**src/rtl/cpu_pkg.sv**
```systemverilog
// Shared CPU-side definitions: UART TX state encodings and frame constants.
package cpu_pkg;

    typedef enum logic [1:0] {
        StIdle  = 2'd0,
        StStart = 2'd1,
        StData  = 2'd2,
        StStop  = 2'd3
    } tx_state_e;

    localparam logic        FrameStart   = 1'b0;
    localparam logic        FrameStop    = 1'b1;
    localparam int unsigned DataBits     = 8;
    localparam int unsigned DefaultDataW = 8;

endpackage

```
**src/rtl/reg3_fifo.sv**
```systemverilog
// Synchronous FIFO with a count register; reusable for other CPU output ports.
module reg3_fifo #(
    parameter int unsigned Width = 8,
    parameter int unsigned Depth = 4,
    parameter int unsigned CntW  = $clog2(Depth) + 1
) (
    input  logic             clk_i,
    input  logic             rst_ni,
    input  logic             push_i,
    input  logic             pop_i,
    input  logic [Width-1:0] wdata_i,
    output logic [Width-1:0] rdata_o,
    output logic             full_o,
    output logic             empty_o,
    output logic [CntW-1:0]  count_o
);
    localparam int unsigned PtrW = $clog2(Depth);

    logic [Width-1:0] mem_q [Depth];
    logic [PtrW-1:0]  wr_ptr_q, wr_ptr_d;
    logic [PtrW-1:0]  rd_ptr_q, rd_ptr_d;
    logic [CntW-1:0]  count_q, count_d;
    logic             do_push;
    logic             do_pop;

    // A push while full is still taken when a pop frees the slot on the same edge.
    always_comb begin
        do_push  = push_i && (!full_o || pop_i);
        do_pop   = pop_i && !empty_o;
        wr_ptr_d = do_push ? wr_ptr_q + PtrW'(1) : wr_ptr_q;
        rd_ptr_d = do_pop ? rd_ptr_q + PtrW'(1) : rd_ptr_q;
        count_d  = count_q;
        if (do_push && !do_pop) begin
            count_d = count_q + CntW'(1);
        end else if (!do_push && do_pop) begin
            count_d = count_q - CntW'(1);
        end
    end

    always_ff @(posedge clk_i or negedge rst_ni) begin
        if (!rst_ni) begin
            wr_ptr_q <= '0;
            rd_ptr_q <= '0;
            count_q  <= '0;
        end else begin
            wr_ptr_q <= wr_ptr_d;
            rd_ptr_q <= rd_ptr_d;
            count_q  <= count_d;
        end
    end

    always_ff @(posedge clk_i) begin
        if (do_push) begin
            mem_q[wr_ptr_q] <= wdata_i;
        end
    end

    assign rdata_o = mem_q[rd_ptr_q];
    assign full_o  = (count_q == CntW'(Depth));
    assign empty_o = (count_q == '0);
    assign count_o = count_q;

endmodule

```
**src/rtl/reg3_uart_tx.sv**
```systemverilog
// Watches the CPU REG3 output, queues each change and sends it as a UART 8N1 frame.
module reg3_uart_tx
    import cpu_pkg::*;
#(
    parameter int unsigned CLKS_PER_BIT = 16,
    parameter int unsigned FIFO_DEPTH   = 4,
    parameter int unsigned DATA_W       = DefaultDataW
) (
    input  logic              i_CLK,
    input  logic              i_RST_N,
    input  logic [DATA_W-1:0] i_REG,
    input  logic              i_EN,
    output logic              o_TX,
    output logic              o_BUSY,
    output logic              o_FULL,
    output logic              o_OVF
);
    localparam int unsigned BaudW = $clog2(CLKS_PER_BIT);
    localparam int unsigned CntW  = $clog2(FIFO_DEPTH) + 1;
    localparam logic [BaudW-1:0] BaudMax = BaudW'(CLKS_PER_BIT - 1);

    tx_state_e             state_q, state_d;
    logic [BaudW-1:0]      baud_q, baud_d;
    logic [2:0]            bit_q, bit_d;
    logic [DataBits-1:0]   shift_q, shift_d;
    logic                  tx_q, tx_d;
    logic [DATA_W-1:0]     prev_q, prev_d;
    logic                  prev_vld_q, prev_vld_d;
    logic                  ovf_q, ovf_d;

    logic                  push;
    logic                  pop;
    logic                  bit_end;
    logic                  fifo_full;
    logic                  fifo_empty;
    logic [DataBits-1:0]   fifo_rdata;
    logic [CntW-1:0]       fifo_count;

    reg3_fifo #(
        .Width (DataBits),
        .Depth (FIFO_DEPTH),
        .CntW  (CntW)
    ) u_fifo (
        .clk_i   (i_CLK),
        .rst_ni  (i_RST_N),
        .push_i  (push),
        .pop_i   (pop),
        .wdata_i (DataBits'(i_REG)),
        .rdata_o (fifo_rdata),
        .full_o  (fifo_full),
        .empty_o (fifo_empty),
        .count_o (fifo_count)
    );

    always_comb begin
        push       = i_EN && (!prev_vld_q || (i_REG != prev_q));
        prev_d     = i_EN ? i_REG : prev_q;
        prev_vld_d = prev_vld_q | i_EN;
        ovf_d      = ovf_q | (push && fifo_full && !pop);
    end

    always_ff @(posedge i_CLK or negedge i_RST_N) begin
        if (!i_RST_N) begin
            state_q    <= StIdle;
            baud_q     <= '0;
            bit_q      <= '0;
            shift_q    <= '0;
            tx_q       <= FrameStop;
            prev_q     <= '0;
            prev_vld_q <= 1'b0;
            ovf_q      <= 1'b0;
        end else begin
            state_q    <= state_d;
            baud_q     <= baud_d;
            bit_q      <= bit_d;
            shift_q    <= shift_d;
            tx_q       <= tx_d;
            prev_q     <= prev_d;
            prev_vld_q <= prev_vld_d;
            ovf_q      <= ovf_d;
        end
    end

    always_comb begin
        state_d = state_q;
        baud_d  = baud_q;
        bit_d   = bit_q;
        shift_d = shift_q;
        pop     = 1'b0;
        bit_end = (baud_q == BaudMax);
        if (state_q != StIdle) begin
            baud_d = bit_end ? '0 : baud_q + BaudW'(1);
        end
        unique case (state_q)
            StIdle: begin
                if (!fifo_empty) begin
                    pop     = 1'b1;
                    shift_d = fifo_rdata;
                    baud_d  = '0;
                    bit_d   = '0;
                    state_d = StStart;
                end
            end
            StStart: begin
                if (bit_end) begin
                    state_d = StData;
                end
            end
            StData: begin
                if (bit_end) begin
                    shift_d = shift_q >> 1;
                    bit_d   = bit_q + 3'd1;
                    if (bit_q == 3'd7) begin
                        state_d = StStop;
                    end
                end
            end
            StStop: begin
                // Chain straight into the next start bit when more bytes are waiting.
                if (bit_end) begin
                    if (!fifo_empty) begin
                        pop     = 1'b1;
                        shift_d = fifo_rdata;
                        bit_d   = '0;
                        state_d = StStart;
                    end else begin
                        state_d = StIdle;
                    end
                end
            end
            default: state_d = StIdle;
        endcase
    end

    // Line level is decided from the next state so o_TX comes straight off a flop.
    always_comb begin
        tx_d = FrameStop;
        unique case (state_d)
            StStart: tx_d = FrameStart;
            StData:  tx_d = shift_d[0];
            default: tx_d = FrameStop;
        endcase
    end

    assign o_TX   = tx_q;
    assign o_BUSY = (state_q != StIdle);
    assign o_FULL = fifo_full;
    assign o_OVF  = ovf_q;

    count_in_range: assert property (@(posedge i_CLK) disable iff (!i_RST_N)
        fifo_count <= CntW'(FIFO_DEPTH));

endmodule

```
**config.mk**
```make
export PLATFORM = asap7
export DESIGN_NAME = reg3_uart_tx
export DESIGN_NICKNAME = d
export VERILOG_FILES = /design/src/rtl/cpu_pkg.sv /design/src/rtl/reg3_fifo.sv /design/src/rtl/reg3_uart_tx.sv
export SDC_FILE = /design/constraint.sdc
export NUM_CORES = 1
export LEC_CHECK = 0
export BUFFER_PORTS_ARGS = -buffer_cell BUFx2_ASAP7_75t_R
export CORE_ASPECT_RATIO = 1.4
export CORE_MARGIN = 0.5
export CORE_UTILIZATION = 61
export CORNER = TC
export DETAILED_ROUTE_END_ITERATION = 6
export GPL_TIMING_DRIVEN = 0
export PLACE_DENSITY_LB_ADDON = 0.15
export RECOVER_POWER = 100
export SYNTH_ARGS = -nofsm -noshare
export SYNTH_HDL_FRONTEND = slang
export SYNTH_SLANG_ARGS = --single-unit
export TNS_END_PERCENT = 100
```
**constraint.sdc**
```tcl
# times in ps, capacitances in fF
create_clock -name i_CLK -period 360 [get_ports i_CLK]
set_clock_uncertainty 5 [all_clocks]
set_input_delay 108 -clock i_CLK [delete_from_list [all_inputs] [get_ports i_CLK]]
set_output_delay 108 -clock i_CLK [all_outputs]
set_load 1 [all_outputs]
```
# [Word level (Yosys, flattened, before mapping)]
# Memories as Yosys holds them, arrays and structs flattened.
# Index checks and enable logic that the tools add are counted.
[totals] register_bits=35 latch_bits=0 ram_bits=32 rom_bits=0 in_bits=11 output_inout_bits=4 word_cells=80 memories=1
[op_classes] add_sub_neg=6 n_mul=0 div=0 order_cmp=0 n_eq_ne=11 shifts=0 n_mux=27 bitwise=2 reduce_logical=21
[memory_table] memory="u_fifo.mem_q" depth=4 word_bits=8 read_ports=1 rd_ports_with_merged_regs=0 write_ports=1 line_no="reg3_fifo.sv:19" rtl="logic [Width-1:0] mem_q [Depth];"
[op_table] cell="$mux W8" n=3
[op_table] cell="$pmux W8 S3" n=1
[op_table] cell="$mux W4" n=4
[op_table] cell="$mux W3" n=5
[op_table] cell="$mux W2" n=5
[op_table] cell="$pmux W3 S3" n=1
[op_table] cell="$ne A8 B8 Y1" n=1
[op_table] cell="$pmux W2 S4" n=1
[op_table] cell="$logic_and A1 B1 Y1" n=7
[op_table] cell="$add A3 B1 Y3 const B" n=2
[op_table] cell="$eq A2 B2 Y1 const B" n=3
[op_table] cell="$eq A3 B3 Y1 const B" n=2
[op_table] cell="$logic_not A1 Y1" n=6
[op_table] cell="$mux W1" n=5
[op_table] cell="$add A2 B1 Y2 const B" n=2
[op_table] cell="$add A4 B1 Y4 const B" n=1
[op_table] cell="$eq A2 B1 Y1 const B" n=2
[op_table] cell="$eq A4 B4 Y1 const B" n=1
[op_table] cell="$ne A2 B2 Y1 const B" n=2
[op_table] cell="$pmux W1 S2" n=2
[op_table] cell="$reduce_bool A2 Y1" n=2
[op_table] cell="$logic_not A3 Y1" n=1
[op_table] cell="$reduce_and A3 Y1" n=1
[op_table] cell="$reduce_bool A3 Y1" n=1
[op_table] cell="other kinds (4)" n=6

# [Logic depth before layout (Yosys ltp)]
[depth] ltp_word=10 depth_mapped=10 mapped_depth_nobuf=7

# [Modules after synthesis]
# Synthesis repeated with hierarchy kept, for this count alone.
[unflattened] hier_cells=363 hier_area_um2=51.205
[by_module_without_submodules] mod="reg3_fifo" n_inst=1 cells_each=216 area_each_um2=28.548 seq_area_each_um2=11.985
[by_module_without_submodules] mod="reg3_uart_tx" n_inst=1 cells_each=147 area_each_um2=22.657 seq_area_each_um2=10.614

# [Worst setup path after synthesis]
# No wires, ideal clock.
[synth_timing] path_kind="reg2reg" from="reg state_q[1]" to="mem u_fifo.mem_q[1][5]" setup_time_ps=5.7 arrival_ps=329.6 required_time_ps=349.3 slack_ps=19.7 path_stages_with_launch=10 path_buffers=3 period_less_slack_ps=340.3 path_cell_list="DFFASRHQNx1 -> OR5x1 -> OAI21x1 -> OR2x2 -> BUFx6f -> AND4x1 -> BUFx6f -> BUFx12f -> NOR2x1 -> AO21x2"
[synth_via] elab_chain_cells=6 word_cells_on_any_way=7 classes_between="eq/ne (1); mux (3); reduce/logical (3)"
[synth_lines] element="from (decl)" line_no="reg3_uart_tx.sv:22" rtl="tx_state_e state_q, state_d;"
[synth_lines] element="from (signal assigned)" line_no="reg3_uart_tx.sv:64" rtl="state_q <= StIdle;"
[synth_lines] element="from (signal assigned)" line_no="reg3_uart_tx.sv:73" rtl="state_q <= state_d;"
[synth_lines] element="$eq A2 B2 Y1 / $logic_not A2 Y1 (equally long branches)" line_no="reg3_uart_tx.sv:94" rtl="unique case (state_q)"
[synth_lines] element="$pmux W1 S2 (*)" line_no="reg3_uart_tx.sv:94"
[synth_lines] element="$logic_or A1 B1 Y1 (*)" line_no="reg3_fifo.sv:28" rtl="do_push = push_i && (!full_o || pop_i);"
[synth_lines] element="$logic_and A1 B1 Y1 (*)" line_no="reg3_fifo.sv:28"
[synth_lines] element="$mux W1 (*)" line_no="reg3_fifo.sv:53" rtl="if (do_push) begin"
[synth_lines] element="$mux W1 (implied by the code) (*)" line_no="reg3_fifo.sv:54" rtl="mem_q[wr_ptr_q] <= wdata_i;"
[synth_lines] element="to (decl)" line_no="reg3_fifo.sv:19"
# Every way passes the cells marked *; elsewhere a longest branch is shown, timed or not.

# [Worst setup path in the final report]
[layout_timing] from="reg baud_q[2]" to="mem u_fifo.mem_q[2][5]"
[layout_via] elab_chain_cells=7
[layout_lines] element="from (decl)" line_no="reg3_uart_tx.sv:23" rtl="logic [BaudW-1:0] baud_q, baud_d;"
[layout_lines] element="from (signal assigned)" line_no="reg3_uart_tx.sv:74" rtl="baud_q <= baud_d;"
[layout_lines] element="$eq A4 B4 Y1" line_no="reg3_uart_tx.sv:90" rtl="bit_end = (baud_q == BaudMax);"
[layout_lines] element="$mux W1" line_no="reg3_uart_tx.sv:120" rtl="if (bit_end) begin"
[layout_lines] element="$pmux W1 S2" line_no="reg3_uart_tx.sv:94"
[layout_lines] element="$logic_or A1 B1 Y1" line_no="reg3_fifo.sv:28"
[layout_lines] element="$logic_and A1 B1 Y1" line_no="reg3_fifo.sv:28"
[layout_lines] element="$mux W1" line_no="reg3_fifo.sv:53"
[layout_lines] element="$mux W1 (implied by the code)" line_no="reg3_fifo.sv:54"
# No other way between the ends.

==> metrics <==
r2r endpoint u_fifo.mem_q[2][5]; Die H roughly 12 um; hold path cells 1; H-tree levels 3; LEAKAGE roughly 43 nW; crit path max fanout 10; TritonCTS Buffers 9; vias in the first global route 2906; Final nets 411; final setup violation count 0; Tmin final around 350 ps; top_reg_cell synth DFFASRHQNx1; clock transition at the registers of the reported paths 36 ps; Clk pwr share between 10% and 20%; Max Cap Violations 0; share of cells above drive strength 1 about 27%; Startpoint Class flip-flop; full die area 98.05 um^2; Ys Warns 1; final slew viol count 0; FF/Latch Area 22.60 um^2; initial drt markers between 100 and 150; final period utilization a little over nine tenths; Worst VDD drop 3551 uV; Die Wd approximately 8.5 um; Residual DRC 0; Worst Hold Path EP prev_vld_q; Net Sw Frac 32.23%; flops & latches, synth 67; drt wl/cell 1.659 um; CTS root buf BUFx2; fin cells 481; Mean Syn Cell Area 0.1431 um^2; Slew HR 50.95%; CP Class reg -> reg; area of the multi-input gates 22.09 um^2; Placer Congestion around 0.55; Max clock buf depth 2; post-CTS sizing 0; via count 3149; Hold Crit Class reg -> reg; RSZ-0062 raised after global routing false; CTS Hold Bufs 0; Clock Sink Count 67; Post-synth ARST share 52.24%; Core ar. 76.46 um^2; cell count after placement 460; final WL 798 um; Cell variety after synth 31; Internal Power roughly 0.00053 W; top-count cell post-synth AO21x1; final hold violations 0; diodes inserted 0; largest net degree at the start of global routing 36; vias per cell 6.547; Synth top cells by count AO21x1 (55), NOR2x1 (36), DFFASRHQNx1 (35), DFFHQNx1 (32), INVx1 (32); placed cell area 52.87 um^2; Initial Utilization 63.06%; Least-Margin Pin Slew 157.0 ps; sequential-to-total area share from yosys stat 46.87%; R2R depth 9; Fill cells 409; cell area after layout between 50 and 60 um^2; Synth Cell Area 48.22 um^2; DR WL M4 38 um; drt first pass iters 3; critical path arrival 403 ps; combinational group share of total power between 30% and 40%; R2R Setup Slk 14 ps; DP Worst Slack -18.08 ps; wire length on M2 280 um; Top Ports 15; Final ANT Viol Nets 0; PD cells 14180 nW/um^2; Layout area overhead 13.37%; num rows 38; total negative setup slack 0 ps; GR Util All Layers 10.99%; CTS tree built; top cell type by total area after synthesis DFFASRHQNx1; min-delay src prev_vld_q; Flop pwr share approximately 47%; Peak Freq 2888 MHz; Finished Core Util just over 70%; gr ovfl total 0; Synth area leaders DFFASRHQNx1 (28%), DFFHQNx1 (19%), AO21x1 (10%), NOR2x1 (6.5%), XNOR2x2 (4.0%); hpwl dp 575.9 um; worst r2r src baud_q[2]; run status complete, no violations; Sw Pwr 0.0002498 W; first-pass GRT wire length between 1000 and 1500 um; cell count after synthesis about 340; Final Worst Setup Slack 13.76 ps; Critical Path RT 416 ps; post-synth top area share 27.52%; Clock Latency Late Sink ~64 ps; crit end category flip-flop; IO buf count 13; M3 Wirelength between 400 and 500 um
[power groups by stage]
stage	clock network, W	logic, W	registers (W)
floorplan	0	0.000251	0.000366
global placement	0	0.000277	0.000370
detailed placement	0	0.000280	0.000371
CTS	0.000133	0.000281	0.000363
global route	0.000140	0.000294	0.000367
finish	0.000131	0.000281	0.000363
[metrics by stage]
stage                     total power, W  hold slack, ps
after floorplan                0.0006171           45.72
final                          0.0007750           46.80
after CTS                      0.0007769           47.83
after global placement         0.0006470           47.83
after detailed placement       0.0006515           50.12
after global routing           0.0008010           49.86
[cell families after synthesis]
kind of cell    Yosys count  synth area share (%)
simple gates            101                 18.78
compound gates          107                 23.04
other cells               1               0.09072
flops                    67                 46.87
buf+inv                  49                 7.227
xor+xnor                 12                 3.992
[repair_timing]
action / in CTS / in global routing
hold endpoints to repair: 0 / 0
setup buffers: 5 / 0
setup endpoints to repair: 24 / 0
[sequential cells by signal, summed over array words and instances, names as in the netlist]
signal and count:
state_q 2, shift_q 8, u_fifo.rd_ptr_q 2, o_OVF 1, u_fifo.count_o 3, u_fifo.mem_q 32
prev_q 8, prev_vld_q 1, baud_q 4, u_fifo.wr_ptr_q 2, o_TX 1, bit_q 3
[final cells by class]
class | instances | area share [%]
Buffer | 16 | 3.708
Clock buffer | 11 | 1.787
Clock inverter | 5 | 0.7735
Inverter | 33 | 2.667
Multi-Input combinational cell | 220 | 40.41
Sequential cell | 67 | 41.34
Tap cell | 76 | 4.054
Tie cell | 35 | 2.801
Timing Repair Buffer | 18 | 2.454
[layout by cell type, fill, tap and decap left out]
master	n
BUFx6f	4
INVx2	1
AO21x2	5
BUFx3	2
INVx3	3
OR3x1	10
INVx1	32
OAI22x1	8
AO222x2	1
BUFx4f	1
OR5x1	2
DFFASRHQNx1	35
AO22x1	1
AO21x1	55
OAI21x1	12
BUFx10	1
AO32x1	5
AND2x2	9
XNOR2x2	12
BUFx12f	3
BUFx2	34
OA21x2	9
DFFHQNx1	32
OA211x2	8
AND3x1	10
AND4x1	4
NAND2x1	14
OA31x2	1
OR4x1	2
NOR2x1	36
OR2x2	13
TIEHIx1	35
INVx5	2
NAND3x1	1
AO221x1	1
AOI21x1	1
[critical path, cell delays in order (launching register included)]
cell	delay, ps
DFFASRHQNx1	75
OR5x1	70
OAI21x1	24
OR2x2	26
BUFx6f	19
AND4x1	35
BUFx6f	25
BUFx12f	21
NOR2x1	10
AO21x2	26
[worst max path at each step]
stage / startpoint / end / slack, ps / cells past startpoint
2_1_floorplan: state_q[1] / u_fifo.mem_q[1][5] / 20 / 9
3_3_place_gp: i_REG[1] / u_fifo.mem_q[1][6] / -16 / 9
3_5_place_dp: i_REG[1] / u_fifo.mem_q[1][6] / -18 / 9
4_1_cts: baud_q[2] / u_fifo.mem_q[2][5] / 19 / 9
5_1_grt: baud_q[2] / u_fifo.mem_q[0][5] / 4 / 9
6_report: baud_q[2] / u_fifo.mem_q[2][5] / 14 / 9
[metal layers]
| metal | GRT usage [%] | up-vias | part of all wire, % |
|---|---|---|---|
| M1 | - | 1234 | - |
| M2 | 23.09 | 1765 | 35 |
| M3 | 24.31 | 129 | 58 |
| M4 | 1.941 | 21 | 4.8 |
| M5 | 4.017 | 0 | 2.3 |
| M6 | 0 | 0 | 0 |
| M7 | 0 | - | 0 |
(Power assumes the default switching activity.)
